**config.mk**
```make
export PLATFORM = ihp-sg13g2
export DESIGN_NAME = bcd_updown_counter
export DESIGN_NICKNAME = d
export VERILOG_FILES = /design/src/rtl/bcd_updown_counter_pkg.sv /design/src/rtl/bcd_digit.sv /design/src/rtl/bcd_updown_counter.sv
export SDC_FILE = /design/constraint.sdc
export NUM_CORES = 1
export LEC_CHECK = 0
export BUFFER_PORTS_ARGS = -buffer_cell sg13g2_buf_1
export CELL_PAD_IN_SITES_DETAIL_PLACEMENT = 1
export CELL_PAD_IN_SITES_GLOBAL_PLACEMENT = 1
export CORE_UTILIZATION = 46
export DETAILED_ROUTE_END_ITERATION = 12
export GPL_ROUTABILITY_DRIVEN = 0
export PLACE_DENSITY = 0.95
export SYNTH_ARGS = -nofsm -noshare
export SYNTH_HDL_FRONTEND = slang
export SYNTH_SLANG_ARGS = --single-unit
```
**constraint.sdc**
```tcl
create_clock -name clk -period 2 [get_ports clk]
set_clock_uncertainty 0.1 [all_clocks]
set_input_delay 0 -clock clk [delete_from_list [all_inputs] [get_ports clk]]
set_output_delay 0 -clock clk [all_outputs]
set_load 0.05 [all_outputs]
```
**src/rtl/bcd_updown_counter_pkg.sv**
```systemverilog
// rtl/bcd_updown_counter_pkg.sv - shared BCD constants and helpers for the counter slice
//
// Purpose: decade limits and small helper functions used by bcd_digit and
// bcd_updown_counter.
package bcd_updown_counter_pkg;

  localparam logic [3:0] BCD_MAX = 4'd9;
  localparam logic [3:0] BCD_MIN = 4'd0;

  // Width of the packed BCD count for a given number of decades.
  function automatic int count_width(input int digits);
    return 4 * digits;
  endfunction

  function automatic logic nibble_valid(input logic [3:0] n);
    return n <= BCD_MAX;
  endfunction

endpackage

```
**src/rtl/bcd_digit.sv**
```systemverilog
// rtl/bcd_digit.sv - single BCD decade with load, step and direction
//
// Purpose: one 0..9 decade of the cascaded counter.
// Ports:
//   clk, reset          rising-edge clock, synchronous active-high reset
//   load, load_nibble   parallel load; nibbles above 9 are stored as 0
//   step, up            advance one position in direction up (1) / down (0)
//   digit               registered decade value
//   at_max, at_min      digit is 9 / digit is 0
module bcd_digit
  import bcd_updown_counter_pkg::*;
(
  input  logic       clk,
  input  logic       reset,
  input  logic       load,
  input  logic [3:0] load_nibble,
  input  logic       step,
  input  logic       up,
  output logic [3:0] digit,
  output logic       at_max,
  output logic       at_min
);

  assign at_max = (digit == BCD_MAX);
  assign at_min = (digit == BCD_MIN);

  always_ff @(posedge clk) begin
    if (reset) begin
      digit <= BCD_MIN;
    end else if (load) begin
      digit <= nibble_valid(load_nibble) ? load_nibble : BCD_MIN;
    end else if (step) begin
      if (up) begin
        digit <= at_max ? BCD_MIN : digit + 4'd1;
      end else begin
        digit <= at_min ? BCD_MAX : digit - 4'd1;
      end
    end
  end

endmodule

```
**src/rtl/bcd_updown_counter.sv**
```systemverilog
// rtl/bcd_updown_counter.sv - parametrised multi-decade BCD up/down counter
//
// Purpose: DIGITS cascaded decades with enable, direction, parallel load and
// wrap/saturate behaviour at terminal count.
// Parameters:
//   DIGITS  number of decades (1..8)
//   WRAP    1 = wrap at terminal count, 0 = saturate
// Ports:
//   clk, reset   rising-edge clock, synchronous active-high reset
//   en, up       count enable, direction (1 = up)
//   load         parallel load strobe, load_value nibble i -> decade i
//   count        registered BCD count
//   tc           combinational terminal count, usable as a cascade enable
//   load_err     one cycle high after a load holding a nibble above 9
module bcd_updown_counter
  import bcd_updown_counter_pkg::*;
#(
  parameter int DIGITS = 4,
  parameter bit WRAP   = 1'b1
) (
  input  logic                            clk,
  input  logic                            reset,
  input  logic                            en,
  input  logic                            up,
  input  logic                            load,
  input  logic [count_width(DIGITS)-1:0]  load_value,
  output logic [count_width(DIGITS)-1:0]  count,
  output logic                            tc,
  output logic                            load_err
);

  logic [DIGITS-1:0] at_max;
  logic [DIGITS-1:0] at_min;
  logic [DIGITS-1:0] step;
  logic [DIGITS:0]   chain;
  logic              hold_at_tc;
  logic              any_invalid;

  // chain[i] is high when every decade below i sits at its turnover value
  // for the current direction; chain[DIGITS] therefore marks terminal count.
  always_comb begin
    chain[0] = 1'b1;
    for (int i = 0; i < DIGITS; i++) begin
      chain[i+1] = chain[i] & (up ? at_max[i] : at_min[i]);
    end
  end

  assign tc = en & chain[DIGITS];

  // In saturate mode the whole counter freezes at terminal count; gating
  // every step keeps the decades from rolling over individually.
  assign hold_at_tc = !WRAP && chain[DIGITS];

  always_comb begin
    any_invalid = 1'b0;
    for (int i = 0; i < DIGITS; i++) begin
      if (!nibble_valid(load_value[4*i +: 4])) begin
        any_invalid = 1'b1;
      end
    end
  end

  genvar g;
  generate
    for (g = 0; g < DIGITS; g++) begin : g_digit
      assign step[g] = en & ~hold_at_tc & chain[g];

      bcd_digit u_digit (
        .clk         (clk),
        .reset       (reset),
        .load        (load),
        .load_nibble (load_value[4*g +: 4]),
        .step        (step[g]),
        .up          (up),
        .digit       (count[4*g +: 4]),
        .at_max      (at_max[g]),
        .at_min      (at_min[g])
      );
    end
  endgenerate

  always_ff @(posedge clk) begin
    if (reset) begin
      load_err <= 1'b0;
    end else begin
      load_err <= load & any_invalid;
    end
  end

endmodule

```
==> results of run 1 <==
## per-stage QoR
| step | utilization, % | hold WS [ns] |
|---|---|---|
| 3_3_place_gp | 53.9 | 0.0757 |
| 3_5_place_dp | 53.9 | 0.0848 |
| 2_1_floorplan | - | -0.00117 |
| 6_report | 62.2 | 0.0542 |
| 4_1_cts | 62.2 | 0.0425 |
| 5_1_grt | 62.2 | 0.0778 |
## critical path: cells and delay by family, from the launching register on
kind / cells / cell delay [ns]
compound gates: 1 / 0.08
simple gates: 4 / 0.52
mux: 1 / 0.21
buf+inv: 2 / 0.59
flops: 1 / 0.25
## cells by family after synthesis
group | count (synthesis)
AND/OR/NAND/NOR | 103
AO/OA/AOI/OAI | 62
buffers and inverters | 24
flip-flops | 17
XOR/XNOR | 8
multiplexers | 7
other | 1
## power by group
group          total [mW]  switching, mW  internal (mW)
logic               0.243          0.148         0.0951
clock network       0.191         0.0942         0.0965
registers           0.495         0.0137          0.481
## area by class of cell
class                      count  area (sq um)
fill                         447          2260
multi-input combinational    180          1790
timing repair buffer          86           851
sequential                    17           833
tie                           17           123
clock buffer                   5          72.6
inverter                       8          43.5
clock inverter                 3          16.3
## routing by layer
metal / track usage [%] / share of wire [%] / vias to the layer above / wire, um
Metal5: 0 / 0 / - / 0
Metal1: - / - / 961 / -
Metal2: 28.2 / 56 / 997 / 5080
Metal4: 0.916 / 6.4 / 0 / 572
Metal3: 12.6 / 37 / 91 / 3350
## flip-flops by register name, summed over array words and instances, names as in the netlist
signal                 count
g_digit.u_digit.digit     16
load_err                   1
## Yosys cell counts, drive strengths merged
library cell,n
mux2,7
or2,8
nand4,3
o21ai,28
nor3,12
xnor2,5
or4,1
a21o,3
tiehi,1
and4,1
a21oi,22
dlygate4sd2,1
and2,3
and3,3
dfrbpq,17
or3,1
nand3b,5
nor2,24
inv,8
a221oi,6
a22oi,3
nand2b,9
nand3,5
xor2,3
nor4,3
buf,15
nand2,19
nor2b,6
## path summary, 6_finish.rpt
check | startpoint | slack, ns | end
worst min register to register | g_digit[1].u_digit.digit[3]$_SDFFE_PP0P_ | 0.31 | g_digit[1].u_digit.digit[3]$_SDFFE_PP0P_
worst min-delay path | load_value[11] | 0.05 | g_digit[2].u_digit.digit[0]$_SDFFE_PP0P_
worst max-delay path | g_digit[0].u_digit.digit[1]$_SDFFE_PP0P_ | 0.15 | g_digit[1].u_digit.digit[1]$_SDFFE_PP0P_
worst max register to register | g_digit[0].u_digit.digit[1]$_SDFFE_PP0P_ | 0.15 | g_digit[1].u_digit.digit[1]$_SDFFE_PP0P_
## repair_timing
action / in CTS / in global routing
hold buffers: 25 / 0
endpoints found under the setup margin: 0 / 0
hold endpoints to repair: 16 / 0
==> flow_metrics.py, run 1 <==
metrics = {
    "setup_path": {
        "cp-end-kind": "register",
        "critPathRequiredTime_ns": 1.97,
        "path_max_fanout": 6,
        "crit_path_start_kind": "register",
        "rr_worst_depth": 8,
        "cp_slowest_cell": "dlygate4sd3_1",
        "path_cells": "buf_1 -> nor2_1 -> nand2_1 -> nor3_1 -> mux2_1 -> nand2_1 -> a21oi_1 -> dlygate4sd3_1",
        "crit_top_cell": "nand2_1",
        "criticalPathCategory": "register to register",
        "cp_slowest_stage_delay_ns": 0.42,
        "critPathArrivalTime_ns": 1.82,
    },
    "floorplanning": {
        "start_util_pct": 49.1,
        "die_h_um": 115,
        "coreArea_sq_mm": 0.00599,
        "dieArea_sq_mm": 0.0132,
        "die_w_um": 115,
        "num_rows": 20,
        "num_tap_cells": 0,
        "ioPinCount": 39,
    },
    "synthesis": {
        "synth_xor_area_share_pct": 3.95,
        "synth_cells": 222,
        "synthMuxAreaShare_pct": 4.32,
        "yosysTopAreaCellShare_pct": 28.3,
        "synth-seq-cells": 17,
        "ys_types": 35,
        "yosysSeqAreaShare_pct": 28.3,
        "synth_area_sq_mm": 0.00294,
        "yosys-top-cells-area": "dfrbpq_1 28%, o21ai_1 8.6%, a21oi_1 6.8%, nor2_1 5.9%, buf_8 5.6%",
        "synth_top_area_cell": "dfrbpq_1",
        "ys_warn_count": 1,
        "avgSynthCellArea_sq_um": 13.2,
        "synth_compound_area_share_pct": 20.8,
        "synth_comb_area_leader": "simple AND/OR/NAND/NOR gates",
        "yosys.area_share.simple_pct": 31.7,
    },
    "pwr": {
        "finalPower_mw": 0.928,
        "power_density_mw_per_mm2": 249,
        "vdd_drop_max_mv": 2.17,
        "p_leak_nw": 121,
    },
    "clock_network": {
        "clk_latency_ns": 0.19,
        "root_buffer": "buf_4",
        "cts-buffers-inserted": 5,
        "htree_levels": 2,
        "cts_tree": "done",
        "cts_resized": 0,
        "clock_sinks": 17,
        "postCtsSetupBuffers": 0,
        "clk_pin_slew_worst_paths_ns": 0.04,
        "cts_buffer_depth": 2,
    },
    "global_route": {
        "grt_max_degree": 9,
        "grt_pass1_wl_um": 14200,
        "grtUsageTotal_pct": 9.91,
        "grt_pass1_vias": 2036,
        "antenna_found_initial": 0,
        "grt_remaining_overflow": 0,
    },
    "routing": {
        "drc": 0,
        "drtIter0Drc": 156,
        "routed_wl_um": 9010,
        "viasPerCell": 6.48,
        "first_pass_iters": 4,
        "drt-wirelength-per-cell_um": 28.5,
        "antenna_left": 0,
        "vias": 2049,
    },
    "sta": {
        "fin_ws_ns": 0.148,
        "rsz0062_at_grt": "false",
        "setup_viol": 0,
        "drv_fanout": 0,
        "slew-limit-headroom_pct": 83.4,
        "min_period_over_period_pct": 92.6,
        "slew_violations": 0,
        "fin_tns_setup_ns": 0,
        "post-route-min-period_ns": 1.85,
        "finalHoldViolCount": 0,
        "max_slew.worst_pin.slew_ns": 0.416,
        "fmax_ghz": 0.540,
    },
    "placed_design": {
        "pre_cts_ws_ns": 0.506,
        "dp_cells": 283,
        "io_buffer_count": 38,
        "placed_area_sq_mm": 0.00323,
        "hpwl_um": 5430,
    },
    "status": {
        "outcome": "complete, no violations",
    },
    "cells_and_area": {
        "drive_gt1_share_pct": 2.85,
        "num_antenna_cells": 0,
        "layout.nets": 336,
        "final_cell_mix": "61 x buf_1, 28 x o21ai_1, 25 x dlygate4sd3_1",
        "design_area_sq_mm": 0.00373,
        "mostFrequentLayoutCell": "buf_1",
        "fin_cells": 316,
        "area_growth_pct": 26.8,
    },
    "flow_run": {
        "maxCapViolations": 0,
    },
    "min_path": {
        "holdPathStages": 4,
        "hold_path_class": "input port to register",
    },
}
Power figures use the tool's default switching activity.
==> run 2, diff against run 1 <==
--- a/config.mk
+++ b/config.mk
@@ -11,7 +11,7 @@
 export CORE_UTILIZATION = 46
 export DETAILED_ROUTE_END_ITERATION = 12
 export GPL_ROUTABILITY_DRIVEN = 0
-export PLACE_DENSITY = 0.95
+export PLACE_DENSITY_LB_ADDON = 0.25
 export SYNTH_ARGS = -nofsm -noshare
 export SYNTH_HDL_FRONTEND = slang
 export SYNTH_SLANG_ARGS = --single-unit
==> run 2 against run 1 <==
Effect of this change: clock-buffer cell count is the same; worst setup slack improved by 0.17 ns; clock power barely moved; worst hold slack worse by 0.019 ns; combinational power decreased by 5%; critical path depth fell by 3; first-iteration DRC count down 28%; critical endpoint is now tc; largest cell class unchanged; highest routed layer is now Metal5.
==> flow_metrics.py, run 2 (same netlist as run 1, synthesis figures left out) <==
metrics = {
    "global_route": {
        "grt_remaining_overflow": 0,
        "grt_max_degree": 9,
        "grtUsageTotal_pct": 8.37,
        "grt_pass1_vias": 1875,
        "antenna_found_initial": 0,
        "grt_pass1_wl_um": 12100,
    },
    "routing": {
        "first_pass_iters": 4,
        "top_layer_used": "Metal5",
        "drc": 0,
        "vias": 1868,
        "routed_wl_um": 7540,
        "drt-wirelength-per-cell_um": 24.1,
        "drtIter0Drc": 113,
        "viasPerCell": 5.97,
        "routed-wl-metal3_um": 2820,
        "dr_wl_metal4_um": 373,
        "antenna_left": 0,
        "wl_metal2_um": 4330,
    },
    "sta": {
        "slew_violations": 0,
        "post-route-min-period_ns": 1.68,
        "min_period_over_period_pct": 83.9,
        "rsz0062_at_grt": "false",
        "finalHoldViolCount": 0,
        "setup_viol": 0,
        "slew-limit-headroom_pct": 82.8,
        "drv_fanout": 0,
        "max_slew.worst_pin.slew_ns": 0.431,
        "fmax_ghz": 0.596,
        "fin_tns_setup_ns": 0,
    },
    "setup_path": {
        "critPathArrivalTime_ns": 1.58,
        "crit_path_start_kind": "register",
        "criticalPathCategory": "register to primary output",
        "cp-end-kind": "primary output",
        "critPathRequiredTime_ns": 1.90,
        "path_max_fanout": 8,
    },
    "cells_and_area": {
        "largest_register": "g_digit.u_digit.digit",
        "largest_reg_flops": 16,
        "mostFrequentLayoutCell": "buf_1",
        "drive_gt1_share_pct": 2.88,
        "final_cell_mix": "60 x buf_1, 28 x o21ai_1, 24 x nor2_1",
        "layout.nets": 333,
        "reg_top3": "g_digit.u_digit.digit (16), load_err (1)",
        "num_antenna_cells": 0,
        "area_growth_pct": 25.4,
        "utilization_pct": 61.6,
    },
    "flow_run": {
        "maxCapViolations": 0,
    },
    "placed_design": {
        "io_buffer_count": 38,
        "hpwl_um": 5380,
    },
    "floorplanning": {
        "die_w_um": 115,
        "coreArea_sq_mm": 0.00599,
        "num_rows": 20,
        "dieArea_sq_mm": 0.0132,
        "num_tap_cells": 0,
        "ioPinCount": 39,
        "start_util_pct": 49.1,
        "die_h_um": 115,
    },
    "clock_network": {
        "cts_resized": 0,
        "clk_pin_slew_worst_paths_ns": 0.04,
        "cts-buffers-inserted": 5,
        "cts_buffer_depth": 2,
        "root_buffer": "buf_4",
        "cts_tree": "done",
        "clk_latency_ns": 0.19,
        "clock_sinks": 17,
        "htree_levels": 2,
    },
    "pwr": {
        "power_density_mw_per_mm2": 247,
        "p_leak_nw": 123,
        "vdd_drop_max_mv": 4.11,
    },
    "min_path": {
        "hold_path_class": "input port to register",
    },
    "status": {
        "outcome": "complete, no violations",
    },
}
## run 2: changes by cell type in the layout (fill, tap and decap cells not counted), sizes merged
cell	change
dlygate4sd3	-2
buf	-1
## run 2: worst paths after layout
path | start | end | cells past startpoint | slack (ns)
setup / recovery | g_digit[1].u_digit.digit[3]$_SDFFE_PP0P_ | tc | 5 | 0.32
hold / removal | load | g_digit[3].u_digit.digit[1]$_SDFFE_PP0P_ | 3 | 0.04
setup reg to reg | g_digit[1].u_digit.digit[3]$_SDFFE_PP0P_ | g_digit[3].u_digit.digit[2]$_SDFFE_PP0P_ | 6 | 0.43
hold reg to reg | g_digit[1].u_digit.digit[3]$_SDFFE_PP0P_ | g_digit[1].u_digit.digit[3]$_SDFFE_PP0P_ | 2 | 0.30
## run 2: critical path: stages (launching register included)
cell,delay (ns)
dfrbpq_1,0.24
or2_1,0.15
o21ai_1,0.14
nand4_1,0.40
nor4_1,0.20
buf_1,0.25
## run 2: final cells by class
cell class,instances,area [sq um]
tie cells,17,123
clock inverters,3,16.3
inverters,8,43.5
clock buffers,5,72.6
multi-input cells,180,1790
flip-flops and latches,17,833
fillers,464,2300
repair buffers,83,811
## run 2: what timing repair did
action / CTS / global route
hold buffers: 23 / 0
setup buffers: 0 / 0
endpoints found under the hold margin: 16 / 0
## run 2: report_power, final
group / internal (mW) / switching, mW / total, mW
Clock: 0.0965 / 0.0912 / 0.188
Sequential: 0.481 / 0.0115 / 0.493
Combinational: 0.0920 / 0.138 / 0.230
## run 2: routing by layer
layer   vias up  GRT usage, %
Metal3       68          11.1
Metal5        -             0
Metal2      840          24.0
Metal1      954             -
Metal4        6        0.0366
## run 2: metrics by stage
| stage | area [sq um] | setup slack (ns) | hold slack [ns] | cells | total power, mW |
|---|---|---|---|---|---|
| finish | 3690 | 0.322 | 0.0355 | 313 | 0.910 |
| global route | 3690 | 0.132 | 0.0644 | 313 | 0.957 |
| CTS | 3690 | 0.359 | 0.0218 | 313 | 0.911 |
| detailed placement | 3220 | 0.412 | 0.0974 | 282 | 0.695 |
| global placement | 3220 | 0.533 | 0.0991 | 282 | 0.689 |
| floorplan | 3060 | 0.344 | -0.00117 | 238 | 0.654 |
==> run 3, diff against run 2 <==
--- a/config.mk
+++ b/config.mk
@@ -8,7 +8,8 @@
 export BUFFER_PORTS_ARGS = -buffer_cell sg13g2_buf_1
 export CELL_PAD_IN_SITES_DETAIL_PLACEMENT = 1
 export CELL_PAD_IN_SITES_GLOBAL_PLACEMENT = 1
-export CORE_UTILIZATION = 46
+export CORE_ASPECT_RATIO = 1.75
+export CORE_UTILIZATION = 43
 export DETAILED_ROUTE_END_ITERATION = 12
 export GPL_ROUTABILITY_DRIVEN = 0
 export PLACE_DENSITY_LB_ADDON = 0.25
==> constraint.sdc (replaced) <==
create_clock -name clk -period 1.6 [get_ports clk]
set_clock_uncertainty 0.1 [all_clocks]
set_input_delay 0 -clock clk [delete_from_list [all_inputs] [get_ports clk]]
set_output_delay 0 -clock clk [all_outputs]
set_load 0.05 [all_outputs]
==> run 3 against run 2 <==
Effect of this change: via count shrank 4.6%; combinational power increased by 23%; global-route usage fell by 0.65 points; critical path type is now register to register; highest routed layer is now Metal4.
==> flow_metrics.py, run 3 (same netlist as run 1, synthesis figures left out) <==
metrics = {
    "routing": {
        "first_pass_iters": 4,
        "drtIter0Drc": 168,
        "drt-wirelength-per-cell_um": 23.1,
        "vias": 1782,
        "viasPerCell": 5.68,
        "routed_wl_um": 7260,
        "drc": 0,
        "antenna_left": 0,
    },
    "status": {
        "outcome": "complete, no violations",
    },
    "pwr": {
        "p_int_mw": 0.837,
        "power_density_mw_per_mm2": 306,
        "power_frac_clock_pct": 20.9,
        "seqPwrFrac_pct": 54.3,
        "p_sw_share_pct": 26.5,
        "p_leak_nw": 159,
        "vdd_drop_max_mv": 4.82,
        "switchingPower_mw": 0.301,
        "power_frac_comb_pct": 24.8,
    },
    "sta": {
        "slew-limit-headroom_pct": 90.9,
        "fin_ws_ns": 0.0858,
        "fin_tns_setup_ns": 0,
        "slew_violations": 0,
        "fmax_ghz": 0.660,
        "drv_fanout": 0,
        "max_slew.worst_pin.slew_ns": 0.227,
        "post-route-min-period_ns": 1.51,
        "holdWs_ns": 0.0306,
        "finalHoldViolCount": 0,
        "min_period_over_period_pct": 94.6,
        "setup_viol": 0,
    },
    "cells_and_area": {
        "utilization_pct": 56.8,
        "n_fill_cell": 510,
        "drive_gt1_share_pct": 4.46,
        "regArea_sq_um": 833,
        "largest_register": "g_digit.u_digit.digit",
        "reg_top3": "g_digit.u_digit.digit (16), load_err (1)",
        "area_growth_pct": 26.6,
        "multi_input_area_sq_mm": 0.00181,
        "mostFrequentLayoutCell": "buf_1",
        "layout.nets": 334,
        "design_area_sq_mm": 0.00372,
        "num_antenna_cells": 0,
        "largest_reg_flops": 16,
        "final_cell_mix": "60 x buf_1, 28 x o21ai_1, 23 x nor2_1",
    },
    "clock_network": {
        "cts_buffer_depth": 2,
        "cts_tree": "done",
        "clk_latency_ns": 0.20,
        "cts-buffers-inserted": 5,
        "clk_pin_slew_worst_paths_ns": 0.04,
        "root_buffer": "buf_4",
        "htree_levels": 2,
        "clock_sinks": 17,
    },
    "floorplanning": {
        "die_h_um": 144,
        "coreArea_sq_mm": 0.00655,
        "num_rows": 28,
        "dieArea_sq_mm": 0.0141,
        "start_util_pct": 44.9,
        "ioPinCount": 39,
        "die_w_um": 97.5,
        "num_tap_cells": 0,
    },
    "setup_path": {
        "critPathArrivalTime_ns": 1.49,
        "cp_slowest_stage_delay_ns": 0.38,
        "critPathRequiredTime_ns": 1.57,
        "criticalPathCategory": "register to register",
        "cp_slowest_cell": "dlygate4sd3_1",
        "path_cells": "buf_2 -> nand2_2 -> o21ai_1 -> a22oi_1 -> o21ai_1 -> a22oi_1 -> nor2_1 -> dlygate4sd3_1",
        "cp-end-kind": "register",
        "path_max_fanout": 8,
        "crit_path_start_kind": "register",
        "rrSetupSlack_ns": 0.09,
    },
    "global_route": {
        "grt_pass1_vias": 1852,
        "grt_remaining_overflow": 0,
        "grt_pass1_wl_um": 12000,
        "grt_max_degree": 9,
        "antenna_found_initial": 0,
        "grtUsageTotal_pct": 7.72,
    },
    "placed_design": {
        "io_buffer_count": 38,
        "placed_area_sq_mm": 0.00326,
        "pre_cts_ws_ns": 0.245,
        "hpwl_um": 5420,
    },
    "flow_run": {
        "maxCapViolations": 0,
    },
    "min_path": {
        "hold_path_class": "input port to register",
    },
}
## run 3: power by group through the flow
| stage | Combinational, mW | Sequential, mW | Clock, mW |
|---|---|---|---|
| 5_1_grt | 0.312 | 0.620 | 0.258 |
| 6_report | 0.282 | 0.617 | 0.238 |
| 4_1_cts | 0.278 | 0.617 | 0.243 |
| 3_5_place_dp | 0.246 | 0.624 | 0 |
| 2_1_floorplan | 0.154 | 0.664 | 0 |
| 3_3_place_gp | 0.243 | 0.623 | 0 |
## run 3: area by class of cell
class | instances | area share [%]
clock inverters | 3 | 0.439
inverters | 8 | 1.17
multi-input cells | 180 | 48.5
repair buffers | 84 | 22.2
clock buffers | 5 | 1.95
tie cells | 17 | 3.32
flip-flops and latches | 17 | 22.4
## run 3: layer usage
layer | vias up | global-route usage [%] | wire (um)
Metal3 | 20 | 9.31 | 2580
Metal1 | 959 | - | -
Metal5 | - | 0 | 0
Metal2 | 803 | 22.9 | 4530
Metal4 | 0 | 0.238 | 148
## run 3: repair_timing
action	CTS	global route
hold endpoints to repair	16	0
setup endpoints to repair	0	1
gates resized for setup	0	3
setup buffers	0	0
hold buffers	22	0
## run 3: metrics by stage
| step | power (mW) | instances |
|---|---|---|
| final | 1.14 | 314 |
| after global routing | 1.19 | 314 |
| after CTS | 1.14 | 314 |
| after detailed placement | 0.870 | 284 |
| after global placement | 0.866 | 284 |
| after floorplan | 0.818 | 238 |
## run 3: final timing paths
path | startpoint | end | cells past startpoint
worst max-delay path | g_digit[0].u_digit.digit[0]$_SDFFE_PP0P_ | g_digit[0].u_digit.digit[2]$_SDFFE_PP0P_ | 8
worst min-delay path | load | g_digit[3].u_digit.digit[3]$_SDFFE_PP0P_ | 3
worst max register to register | g_digit[0].u_digit.digit[0]$_SDFFE_PP0P_ | g_digit[0].u_digit.digit[2]$_SDFFE_PP0P_ | 8
worst min register to register | g_digit[1].u_digit.digit[3]$_SDFFE_PP0P_ | g_digit[1].u_digit.digit[3]$_SDFFE_PP0P_ | 2
## run 3: worst max-delay path: cells and delay by family (launching register included)
| family | cells | cell delay (ns) |
|---|---|---|
| buffers and inverters | 2 | 0.54 |
| AO/OA/AOI/OAI | 4 | 0.37 |
| flip-flops | 1 | 0.22 |
| AND/OR/NAND/NOR | 2 | 0.16 |
